File: src/rtl/sim_run_ctrl.sv
// Run controller: sequences the CPU reset, counts RUN cycles and ends the run on a PC self-loop or a cycle-budget timeout.
// Outputs are registered or decoded from state; start is acted on at the next edge.
// No backpressure: start is honoured in every state, and DONE holds until the next start.
module sim_run_ctrl #(
  parameter int RESET_CYCLES   = 10,
  parameter int TIMEOUT_CYCLES = 30000,
  parameter int HALT_REPEAT    = 4,
  parameter int PC_WIDTH       = 32,
  parameter int CNT_WIDTH      = 32
) (
  input  logic                 clk,
  input  logic                 reset,
  input  logic                 start,
  input  logic [PC_WIDTH-1:0]  pc,
  input  logic                 pc_valid,
  output logic                 cpu_reset,
  output logic                 running,
  output logic                 done,
  output logic                 halted,
  output logic                 timed_out,
  output logic [CNT_WIDTH-1:0] cycle_count
);

  localparam int HOLD_W   = (RESET_CYCLES > 1) ? $clog2(RESET_CYCLES) : 1;
  localparam int STREAK_W = $clog2(HALT_REPEAT + 1);

  localparam logic [HOLD_W-1:0]    HOLD_LAST = HOLD_W'(RESET_CYCLES - 1);
  localparam logic [STREAK_W-1:0]  HALT_N    = STREAK_W'(HALT_REPEAT);
  localparam logic [CNT_WIDTH-1:0] TO_LAST   = CNT_WIDTH'(TIMEOUT_CYCLES - 1);

  typedef enum logic [1:0] {IDLE, RESET_HOLD, RUN, DONE} state_t;

  state_t                state, state_nxt;
  logic [HOLD_W-1:0]     hold_cnt, hold_cnt_nxt;
  logic [CNT_WIDTH-1:0]  cnt, cnt_nxt;
  logic [STREAK_W-1:0]   streak, streak_nxt, streak_upd;
  logic [PC_WIDTH-1:0]   last_pc, last_pc_nxt;
  logic                  halted_q, halted_nxt;
  logic                  timed_q, timed_nxt;

  // Streak value a valid cycle would produce: extend on a repeated PC, otherwise restart at one.
  always_comb begin
    streak_upd = STREAK_W'(1);
    if ((streak != '0) && (pc == last_pc)) begin
      streak_upd = streak + STREAK_W'(1);
    end
  end

  // Next-state and datapath update; start wins over everything and clears the run.
  always_comb begin
    state_nxt    = state;
    hold_cnt_nxt = hold_cnt;
    cnt_nxt      = cnt;
    streak_nxt   = streak;
    last_pc_nxt  = last_pc;
    halted_nxt   = halted_q;
    timed_nxt    = timed_q;
    if (start) begin
      state_nxt    = RESET_HOLD;
      hold_cnt_nxt = '0;
      cnt_nxt      = '0;
      streak_nxt   = '0;
      last_pc_nxt  = '0;
      halted_nxt   = 1'b0;
      timed_nxt    = 1'b0;
    end else begin
      case (state)
        RESET_HOLD: begin
          if (hold_cnt == HOLD_LAST) begin
            state_nxt = RUN;
          end else begin
            hold_cnt_nxt = hold_cnt + HOLD_W'(1);
          end
        end
        RUN: begin
          cnt_nxt = cnt + CNT_WIDTH'(1);
          if (pc_valid) begin
            streak_nxt  = streak_upd;
            last_pc_nxt = pc;
          end
          // Halt is checked first so a halt landing on the timeout edge reports as a halt.
          if (pc_valid && (streak_upd == HALT_N)) begin
            state_nxt  = DONE;
            halted_nxt = 1'b1;
          end else if (cnt == TO_LAST) begin
            state_nxt = DONE;
            timed_nxt = 1'b1;
          end
        end
        default: begin
          // IDLE and DONE only leave on start.
        end
      endcase
    end
  end

  // State and datapath registers with asynchronous master reset.
  always_ff @(posedge clk or posedge reset) begin
    if (reset) begin
      state    <= IDLE;
      hold_cnt <= '0;
      cnt      <= '0;
      streak   <= '0;
      last_pc  <= '0;
      halted_q <= 1'b0;
      timed_q  <= 1'b0;
    end else begin
      state    <= state_nxt;
      hold_cnt <= hold_cnt_nxt;
      cnt      <= cnt_nxt;
      streak   <= streak_nxt;
      last_pc  <= last_pc_nxt;
      halted_q <= halted_nxt;
      timed_q  <= timed_nxt;
    end
  end

  // CPU stays in reset while idle or holding; released in RUN and DONE so its state can be inspected.
  assign cpu_reset   = (state == IDLE) || (state == RESET_HOLD);
  assign running     = (state == RUN);
  assign done        = (state == DONE);
  assign halted      = halted_q;
  assign timed_out   = timed_q;
  assign cycle_count = cnt;

endmodule
File: config.mk
export PLATFORM = ihp-sg13g2
export DESIGN_NAME = sim_run_ctrl
export DESIGN_NICKNAME = d
export VERILOG_FILES = /design/src/rtl/sim_run_ctrl.sv
export SDC_FILE = /design/constraint.sdc
export NUM_CORES = 1
export LEC_CHECK = 0
export BUFFER_PORTS_ARGS = -buffer_cell sg13g2_buf_2
export CELL_PAD_IN_SITES_DETAIL_PLACEMENT = 1
export CELL_PAD_IN_SITES_GLOBAL_PLACEMENT = 1
export CORE_ASPECT_RATIO = 1.5
export CORE_UTILIZATION = 41
export CTS_BUF_LIST = sg13g2_buf_2
export DETAILED_ROUTE_END_ITERATION = 8
export PLACE_DENSITY_LB_ADDON = 0.1
export SETUP_SLACK_MARGIN = 0.05
export SYNTH_ARGS = -nofsm -noshare
export SYNTH_HDL_FRONTEND = slang
export SYNTH_SLANG_ARGS = --single-unit
File: constraint.sdc
create_clock -name clk -period 1.49 [get_ports clk]
set_input_delay 0 -clock clk [delete_from_list [all_inputs] [get_ports clk]]
set_output_delay 0 -clock clk [all_outputs]
set_load 0.01 [all_outputs]
Word level (Yosys, flattened, before mapping)
Cells that the tools add are included.

word-level totals
  register bits after elaboration = 75
  logic and storage cells = 61

operators by class
  add/subtract/negate cells = 3
  equality and inequality tests = 11
  multiplexer cells = 24
  reductions and logical operators = 16

operators by type and width
  kind                                                                      number
  32-bit two-way mux                                                        5
  32-bit by 1-bit adder with 32-bit output (second input constant)          1
  32-bit by 15-bit equality test with 1-bit output (second input constant)  1
  32-bit equality test                                                      1
  3-bit two-way mux                                                         4
  4-bit two-way mux                                                         3
  2-bit nonzero test                                                        5
  2-bit two-way mux                                                         4
  1-bit two-way mux                                                         7
  2-bit AND reduction                                                       3
  3-bit AND reduction                                                       2
  3-bit nonzero test                                                        2
  4-bit by 1-bit adder with 4-bit output (second input constant)            1
  2-bit equality test (second input constant)                               2
  4-bit equality test (second input constant)                               1
  2-bit != test (second input constant)                                     2
  4-bit by 2-bit != test with 1-bit output (second input constant)          1
  2-bit case mux with 2 select lines                                        1
  3-bit by 1-bit adder with 3-bit output (second input constant)            1
  3-bit equality test (second input constant)                               1
  3-bit != test (second input constant)                                     1
  2-bit by 1-bit equality test with 1-bit output (second input constant)    1
  1-bit logical AND                                                         2
  2-bit zero test                                                           1
  1-bit logical OR                                                          1

Depth between registers and ports, before layout
Gate-level depths: netlist of the first run.

  depth in word-level cells = 8
  gate-level depth with buffers = 7
  mapped depth without buffers = 6

Worst setup path before layout of the first run
Ideal clock, no wire load.

  path type = flip-flop to flip-flop
  start = reg cnt[1] (netlist: cycle_count[1])
  end = reg cnt[27] (netlist: cycle_count[27])
  setup time = 126 ps
  arrival time = 1174 ps
  path slack = 190 ps
  stages on the path, launching flop included = 7
  period minus slack after synthesis = 1300 ps
  cell sequence = dfrbpq_1 > and4_2 > and4_1 > buf_8 > nand4_1 > or3_1 > a21oi_1

between the ends
  cells in the longest elaborated chain, start to end = 3

ends and longest elaborated chain
  item                                      line  RTL
  start, declared                           35    logic [CNT_WIDTH-1:0] cnt, cnt_nxt;
  start signal, assigned                    110   cnt <= cnt_nxt;
  32-bit by 1-bit adder with 32-bit output  76    cnt_nxt = cnt + CNT_WIDTH'(1);
  32-bit two-way mux                        67    case (state)
  32-bit two-way mux                        58    if (start) begin

Every way passes these cells. The select of a mux whose other input is x is not followed.
A chain may end at the register's enable or synchronous reset.

Worst setup path in the final report of the first run
  start = reg cnt[2] (netlist: cycle_count[2])
  end = reg cnt[24] (netlist: cycle_count[24])

The elaborated chain is that of the path after synthesis.

==> flow_summary.toml, run 1 <==
[detailed_routing]
metal2Wirelength_mm = 8.99
metal3WireLength_mm = 5.37
drc_errors = 0
num_vias = 3194
post_drt_wl_per_cell_um = 26.2
vias_per_cell = 5.78
drt_iter0_drc = 160
wirelength_mm = 14.5
ant_nets = 0
dr_wl_metal4_um = 112
dr.pass1.iters = 4

[global_routing]
grt_pass1_vias = 3488
grt_first_pass_wirelength_mm = 23.2
grt_max_degree = 17
grt_remaining_overflow = 0
grt_antenna_before_repair = 0
grt_util_all_layers_pct = 7.76

[final_layout]
n_antenna_cell = 0
multi_input_area_mm2 = 0.00270
fillCellCount = 1080
seqCellArea_mm2 = 0.00367
drive_above_1_share_pct = 18.4
syn_to_final_growth_pct = 26.1
fin_nets = 586
final_cells = 553

[clock_tree]
cts.sinks = 75
clkLatencyLatePin_ns = 0.34
cts_buffers = 17
cts_tree = "built"
cts_htree_levels = 4
clk_path_buf_depth = 2
root_buffer = "buf_2"
path_clk_slew_ns = 0.07

[synthesis]
netlist.area_leader.share_pct = 54.5
synth_seq_cells = 75
ys_top_cells_by_area = "dfrbpq_1 55%, xnor2_1 9.3%, a22oi_1 5.2%, nand4_1 4.0%, nor2_1 3.7%"
synth_nets = 417
ys.flop_type = "dfrbpq_1"
syn_inst = 381
synth_area_mm2 = 0.00674
ys_warn_count = 1
syn_area_per_cell_um2 = 17.7
netlist-cell-type-count = 27
synth_area_leader_cell = "dfrbpq_1"
synth-seq-area-share_pct = 54.5

[worst_setup_path]
reg2reg_slack_ns = 0.13
r2r_end = "cycle_count[24]"
arrival_ns = 1.58
cp-endpoint = "cycle_count[24]"
end_kind = "register"
r2r_start = "cycle_count[2]"
critPathLaunchType = "register"
worstRegToRegCells = 6
worstPathMaxFanout = 7
worstPathRequired_ns = 1.71
startpoint = "cycle_count[2]"
crit_type = "reg2reg"

[sta]
setup_slack_ns = 0.130
period_share_pct = 91.3
drv_fanout = 1
worst_slew_pin_slew_ns = 0.289
max_freq_mhz = 735
min_period_ns = 1.36
rsz0062_at_grt = "true"
hold_viol = 0
slew_headroom_pct = 88.5
slew_viol_final = 0
tns_ns = 0
setup_viol = 0
clock_skew_ns = 0.0103

[power_and_ir_drop]
p_switching_w = 0.000555
clkPwrFrac_pct = 19.2
intPower_w = 0.00304
netSwitchingFraction_pct = 15.4
p_leak_nw = 475
peakVddDrop_v = 0.00709
seq_power_share_pct = 75.3
comb_power_share_pct = 5.5
power_density_mw_per_mm2 = 423

[outcome]
outcome = "complete, but fails checks"
failed_checks = "max-fanout violations"

[die]
start_util_pct = 41.7
die_y_um = 192
dieArea_mm2 = 0.0268
io_pins = 73
tap_cells = 0
placementRows = 41
fp.dieW_um = 140
core_mm2 = 0.0161

[place]
dp_hpwl_mm = 11.0
dp.cells = 493
post-place-ws_ns = 0.153
io_buffers = 72
gp_congestion = 0.481

[run]
maxCapViolCount = 0

[worst_hold_path]
hp-class = "in2reg"
[power groups by stage]
stage	Clock (W)	Sequential (W)	Combinational, W
3_3_place_gp	0	0.00276	0.000143
6_report	0.000691	0.00271	0.000199
2_1_floorplan	0	0.00276	0.0000655
3_5_place_dp	0	0.00276	0.000145
5_1_grt	0.000791	0.00270	0.000218
4_1_cts	0.000719	0.00270	0.000201
[logic make-up (layout without fill, tap and decap cells)]
| logic type | after synthesis | count (layout) | share of synthesized area [%] |
|---|---|---|---|
| DFF | 75 | 75 | 54.5 |
| xor gates and xnor gates | 60 | 60 | 12.9 |
| AOI/OAI and AO/OA | 57 | 57 | 8.71 |
| buffers and inverters | 60 | 232 | 5.79 |
| and+or+nand+nor | 129 | 129 | 18.0 |
[worst min-delay path by stage]
stage                     startpoint  cells after the start           to
after global routing           pc[8]                      4   last_pc[8]
final                         pc[27]                      4  last_pc[27]
after CTS                      pc[9]                      4   last_pc[9]
after detailed placement      pc[31]                      3  last_pc[31]
after global placement        pc[13]                      3  last_pc[13]
after floorplan                pc[0]                      2   last_pc[0]
[final cells by class]
class                           count  share of cell area, %
Sequential cell                    75                   43.3
Multi-Input combinational cell    246                   31.8
Timing Repair Buffer              166                   20.0
Inverter                           44                   2.84
Clock buffer                       17                   1.82
Clock inverter                      5                  0.320
[worst max-delay path, stage by stage (launching register included)]
cell and delay [ns]:
dfrbpq_1 0.24, and4_2 0.22, and4_1 0.26, nand4_1 0.14, buf_2 0.14, or3_1 0.16
a21oi_1 0.07
[registers in the layout, summed over array words and instances (netlist names)]
name         count
streak           3
timed_out        1
state            2
hold_cnt         4
halted           1
cycle_count     32
last_pc         32
[synthesized netlist by cell type, drive strengths merged, types with 3 or more instances]
library cell and n:
buf 16, a21oi 13, xor2 17, nand2 17, xnor2 43, nor3 3
or3 8, nand4 25, and4 3, a22oi 32, and2 7, nand3 14
nor2b 4, nor2 34, inv 44, dfrbpq 75, nor4 11, o21ai 9
[metal layers]
| layer | GRT usage [%] | vias to the layer above | part of all wire (%) |
|---|---|---|---|
| Metal5 | 0 | - | 0 |
| Metal4 | 0.0699 | 0 | 0.77 |
| Metal3 | 10.3 | 23 | 37 |
| Metal2 | 22.2 | 1468 | 62 |
| Metal1 | - | 1703 | - |
[placed cells by master, fill, tap and decap left out, drive strengths merged]
cell,Yosys,routed
and4,3,3
o21ai,9,9
and2,7,7
or3,8,8
nand2b,1,1
xor2,17,17
dfrbpq,75,75
buf,16,147
nor2,34,34
nand3b,1,1
a21oi,13,13
nand4,25,25
a21o,2,2
a22oi,32,32
dlygate4sd3,0,36
a221oi,1,1
nor4,11,11
and3,1,1
xnor2,43,43
nor2b,4,4
nor3,3,3
nand2,17,17
nand3,14,14
inv,44,49
[timing repair]
| action | CTS | global route |
|---|---|---|
| gates resized for setup | 0 | 3 |
| endpoints found under the setup margin | 0 | 8 |
| setup buffers | 0 | 2 |
| hold endpoints to repair | 42 | 0 |
| hold buffers | 36 | 0 |
[metrics by stage]
stage	hold slack [ns]	area (um^2)	total power, W	utilization (%)
after floorplan	0.111	6740	0.00282	-
after global placement	0.189	7680	0.00290	47.6
after detailed placement	0.195	7680	0.00290	47.6
after CTS	0.196	8450	0.00362	52.4
after global routing	0.158	8500	0.00371	52.6
final	0.217	8500	0.00360	52.6
No activity file was read; power rests on OpenSTA's default activity.
==> run 2: changes to the inputs <==
--- a/config.mk
+++ b/config.mk
@@ -9,9 +9,10 @@
 export CELL_PAD_IN_SITES_DETAIL_PLACEMENT = 1
 export CELL_PAD_IN_SITES_GLOBAL_PLACEMENT = 1
 export CORE_ASPECT_RATIO = 1.5
-export CORE_UTILIZATION = 41
+export CORE_UTILIZATION = 40
 export CTS_BUF_LIST = sg13g2_buf_2
 export DETAILED_ROUTE_END_ITERATION = 8
+export GPL_TIMING_DRIVEN = 0
 export PLACE_DENSITY_LB_ADDON = 0.1
 export SETUP_SLACK_MARGIN = 0.05
 export SYNTH_ARGS = -nofsm -noshare
==> run 2 against run 1 <==
The flow still finishes with violations (max-fanout violations). Sequential share of layout area decreased by 0.15 points. First-iteration DRC count is 11% lower. Combinational power rose by 3%. Global-route usage up 0.21 points. Sequential cell count did not move. Largest power group unchanged. Highest routed layer unchanged.
==> flow_summary.toml, run 2 (synthesis results as in run 1) <==
[final_layout]
final_common_cell = "buf_2"
syn_to_final_growth_pct = 27.0
final_cells = 551
n_antenna_cell = 0
drive_above_1_share_pct = 22.0
fillCellCount = 1091
mostFrequentLayoutCells = "98 x buf_2, 68 x dfrbpq_1, 48 x inv_1, 43 x xnor2_1, 41 x buf_1"
fin_nets = 584

[sta]
min_period_ns = 1.38
period_share_pct = 92.7
setup_slack_ns = 0.108
hold_viol = 0
worst_slew_pin_slew_ns = 0.377
rsz0062_at_grt = "true"
setup_viol = 0
clock_skew_ns = 0.0102
tns_ns = 0
drv_fanout = 1
max_freq_mhz = 724
slew_viol_final = 0
slew_headroom_pct = 85.0

[die]
placementRows = 41
io_pins = 73
dieArea_mm2 = 0.0273
core_mm2 = 0.0164
die_y_um = 194
fp.dieW_um = 141
start_util_pct = 41.2
tap_cells = 0

[detailed_routing]
dr.pass1.iters = 4
drt_iter0_drc = 142
vias_per_cell = 5.89
num_vias = 3247
wirelength_mm = 15.5
post_drt_wl_per_cell_um = 28.0
ant_nets = 0
drc_errors = 0

[global_routing]
grt_util_all_layers_pct = 7.97
grt_antenna_before_repair = 0
grt_first_pass_wirelength_mm = 23.8
grt_max_degree = 17
grt_remaining_overflow = 0
grt_pass1_vias = 3395

[power_and_ir_drop]
power_density_mw_per_mm2 = 420
p_leak_nw = 488
peakVddDrop_v = 0.00443
finalPower_w = 0.00359

[place]
dp.cells = 478
io_buffers = 71
gp_congestion = 0.517
dp_hpwl_mm = 11.4
post-place-ws_ns = -0.179

[worst_setup_path]
critPathLaunchType = "register"
crit_type = "reg2reg"
reg2reg_slack_ns = 0.11
arrival_ns = 1.60
worstPathRequired_ns = 1.71
end_kind = "register"
worstPathMaxFanout = 6

[clock_tree]
cts.sinks = 75
cts_buffers = 17
path_clk_slew_ns = 0.06
cts_htree_levels = 4
root_buffer = "buf_2"
clk_path_buf_depth = 2
clkLatencyLatePin_ns = 0.35
cts_tree = "built"

[worst_hold_path]
hp-class = "in2reg"

[outcome]
outcome = "complete, but fails checks"
failed_checks = "max-fanout violations"

[run]
maxCapViolCount = 0
## run 2: changes by cell type in the layout (fill, tap and decap cells not counted), sizes merged
cell,change
dlygate4sd3,-1
buf,-1
## run 2: worst max-delay path: stages (launching register included)
cell      delay (ns)
dfrbpq_2        0.20
buf_1           0.15
nand4_1         0.19
nor4_1          0.37
nand3_1         0.17
xor2_1          0.12
nor2_1          0.05
## run 2: final timing paths
path,startpoint,end,depth (start not counted)
worst min-delay path,pc[7],last_pc[7],4
worst max register to register,cycle_count[0],cycle_count[12],6
worst min register to register,hold_cnt[0],hold_cnt[0],2
max in group asynchronous,reset,cycle_count[12],6
worst max-delay path,cycle_count[0],cycle_count[12],6
min in group asynchronous,reset,cycle_count[30],4
## run 2: stage by stage
| stage | utilization (%) | area, um^2 | hold slack, ns |
|---|---|---|---|
| 6_report | 52.3 | 8550 | 0.219 |
| 5_1_grt | 52.3 | 8550 | 0.171 |
| 4_1_cts | 51.3 | 8400 | 0.00708 |
| 3_5_place_dp | 46.3 | 7570 | 0.195 |
| 3_3_place_gp | 45.1 | 7380 | 0.186 |
| 2_1_floorplan | - | 6740 | 0.111 |
## run 2: area by class of cell
| class | instances | area (um^2) | area share (%) |
|---|---|---|---|
| flip-flops and latches | 75 | 3690 | 43.1 |
| clock inverters | 5 | 27.2 | 0.318 |
| multi-input cells | 246 | 2710 | 31.7 |
| repair buffers | 148 | 1580 | 18.5 |
| clock buffers | 17 | 154 | 1.80 |
| plain buffers | 16 | 152 | 1.78 |
| inverters | 44 | 241 | 2.82 |
## run 2: report_power, final
part	internal [W]	total, W	switching [W]
logic	0.000106	0.000204	0.0000977
clock network	0.000232	0.000683	0.000450
registers	0.00270	0.00271	0.00000477
total	0.00304	0.00359	0.000553
## run 2: per-layer routing
layer | vias to the layer above | GRT usage, % | wire length [um]
Metal1 | 1702 | - | -
Metal2 | 1501 | 23.5 | 9560
Metal3 | 44 | 9.92 | 5450
Metal4 | 0 | 0.136 | 448
Metal5 | - | 0 | 0
## run 2: repair_timing
action / 4_1_cts / 5_1_grt
pin swaps: 3 / 7
hold buffers: 34 / 1
setup buffers: 4 / 12
hold endpoints to repair: 37 / 1
resized for setup: 15 / 13
endpoints found under the setup margin: 42 / 49
==> run 3: changes to the inputs <==
--- a/config.mk
+++ b/config.mk
@@ -8,7 +8,6 @@
 export BUFFER_PORTS_ARGS = -buffer_cell sg13g2_buf_2
 export CELL_PAD_IN_SITES_DETAIL_PLACEMENT = 1
 export CELL_PAD_IN_SITES_GLOBAL_PLACEMENT = 1
-export CORE_ASPECT_RATIO = 1.5
 export CORE_UTILIZATION = 40
 export CTS_BUF_LIST = sg13g2_buf_2
 export DETAILED_ROUTE_END_ITERATION = 8
==> run 3 against run 2 <==
Final cell count up 2.2%. Clock skew up 0.0027 ns. Sequential power about the same. Critical path depth up 2. The flow still finishes with violations (max-fanout violations). Critical path type unchanged.
==> flow_summary.toml, run 3 (synthesis results as in run 1) <==
[die]
fp.dieW_um = 165
core_mm2 = 0.0161
die_y_um = 165
tap_cells = 0
dieArea_mm2 = 0.0272
start_util_pct = 41.8
placementRows = 33
io_pins = 73

[worst_setup_path]
crit_type = "reg2reg"
arrival_ns = 1.58
critPathBufInv = 3
worstPathRequired_ns = 1.69
end_kind = "register"
critPathLaunchType = "register"
worstPathMaxFanout = 7
cpPeakStageDelay_ns = 0.21
cp_top_family = "simple AND/OR/NAND/NOR gates"
path_cells = "nand4_1 > nor4_2 > buf_2 > nand4_1 > buf_2 > buf_1 > xnor2_1 > nor2_1"
slowest_stage = "dfrbpq_2"

[final_layout]
n_antenna_cell = 0
fillCellCount = 1074
mostFrequentLayoutCells = "98 x buf_2, 66 x dfrbpq_1, 54 x buf_1, 48 x inv_1, 43 x xnor2_1"
fin_nets = 596
drive_above_1_share_pct = 22.0
seqCellArea_mm2 = 0.00369
multi_input_area_mm2 = 0.00272
syn_to_final_growth_pct = 28.2
final_common_cell = "buf_2"

[sta]
slew_headroom_pct = 88.3
rsz0062_at_grt = "true"
max_freq_mhz = 727
clock_skew_ns = 0.0129
hold_viol = 0
worst_slew_pin_slew_ns = 0.293
tns_ns = 0
drv_fanout = 1
setup_viol = 0
period_share_pct = 92.3
slew_viol_final = 0
min_period_ns = 1.38

[clock_tree]
path_clk_slew_ns = 0.07
cts_buffers = 17
clkLatencyLatePin_ns = 0.33
cts_tree = "built"
root_buffer = "buf_2"
cts.sinks = 75
cts_htree_levels = 4
clk_path_buf_depth = 2

[detailed_routing]
vias_per_cell = 5.88
metal2Wirelength_mm = 9.30
dr_wl_metal4_um = 246
drt_iter0_drc = 111
dr.pass1.iters = 4
metal3WireLength_mm = 5.93
wirelength_mm = 15.5
num_vias = 3313
ant_nets = 0
drc_errors = 0
post_drt_wl_per_cell_um = 27.5

[worst_hold_path]
hp-class = "in2async"

[power_and_ir_drop]
p_leak_nw = 465
power_density_mw_per_mm2 = 416
finalPower_w = 0.00360
peakVddDrop_v = 0.00555

[global_routing]
grt_remaining_overflow = 0
grt_max_degree = 17
grt_first_pass_wirelength_mm = 23.7
grt_util_all_layers_pct = 7.83
grt_pass1_vias = 3430
grt_antenna_before_repair = 0

[place]
io_buffers = 71
dp_hpwl_mm = 11.1
gp_congestion = 0.486

[outcome]
failed_checks = "max-fanout violations"
outcome = "complete, but fails checks"

[run]
maxCapViolCount = 0
-- run 3: metal layers --
layer / part of all wire [%] / vias up / GRT usage (%)
Metal1: - / 1726 / -
Metal2: 60 / 1555 / 21.6
Metal3: 38 / 32 / 10.9
Metal4: 1.6 / 0 / 0
Metal5: 0 / - / 0
-- run 3: worst register-to-register path: cells and delay by family, from the launching register on --
family / cells / stage delay [ns]
AND/OR/NAND/NOR: 4 / 0.58
buffers and inverters: 3 / 0.38
flip-flops: 1 / 0.21
XOR/XNOR: 1 / 0.09
-- run 3: report_power, final --
group | total [W] | switching [W] | internal [W]
registers | 0.00271 | 0.00000390 | 0.00270
logic | 0.000206 | 0.0000999 | 0.000106
clock network | 0.000686 | 0.000454 | 0.000232
-- run 3: timing repair --
item                                    in CTS  in global routing
hold endpoints to repair                    36                  0
pin swaps                                    3                 11
setup buffers                                5                 23
hold buffers                                34                  0
endpoints found under the setup margin      42                 46
resized for setup                           11                 20
-- run 3: final timing paths --
check                      slack, ns            from  depth (start not counted)              end
min in group clk                0.23          pc[11]                          4      last_pc[11]
hold reg to reg                 0.30     hold_cnt[0]                          2      hold_cnt[0]
max in group asynchronous       0.73           reset                          6       last_pc[7]
hold / removal                  0.16           reset                          4        streak[1]
setup / recovery                0.11  cycle_count[9]                          8  cycle_count[28]
setup reg to reg                0.11  cycle_count[9]                          8  cycle_count[28]
-- run 3: through the flow --
stage | cells | hold slack [ns] | setup slack, ns | cell area [um^2] | utilization [%]
after floorplan | 381 | 0.111 | 0.190 | 6740 | -
after global placement | 452 | 0.186 | -0.0260 | 7380 | 45.8
after detailed placement | 479 | 0.193 | -0.198 | 7580 | 47.1
after CTS | 540 | 0.180 | 0.0524 | 8400 | 52.1
after global routing | 563 | 0.143 | -0.0186 | 8640 | 53.7
final | 563 | 0.164 | 0.114 | 8640 | 53.7
-- run 3: cell type report --
| type | count | area share [%] |
|---|---|---|
| repair buffers | 160 | 19.2 |
| clock buffers | 17 | 1.78 |
| plain buffers | 16 | 1.78 |
| clock inverters | 5 | 0.315 |
| multi-input cells | 246 | 31.5 |
| inverters | 44 | 2.79 |
| flip-flops and latches | 75 | 42.7 |
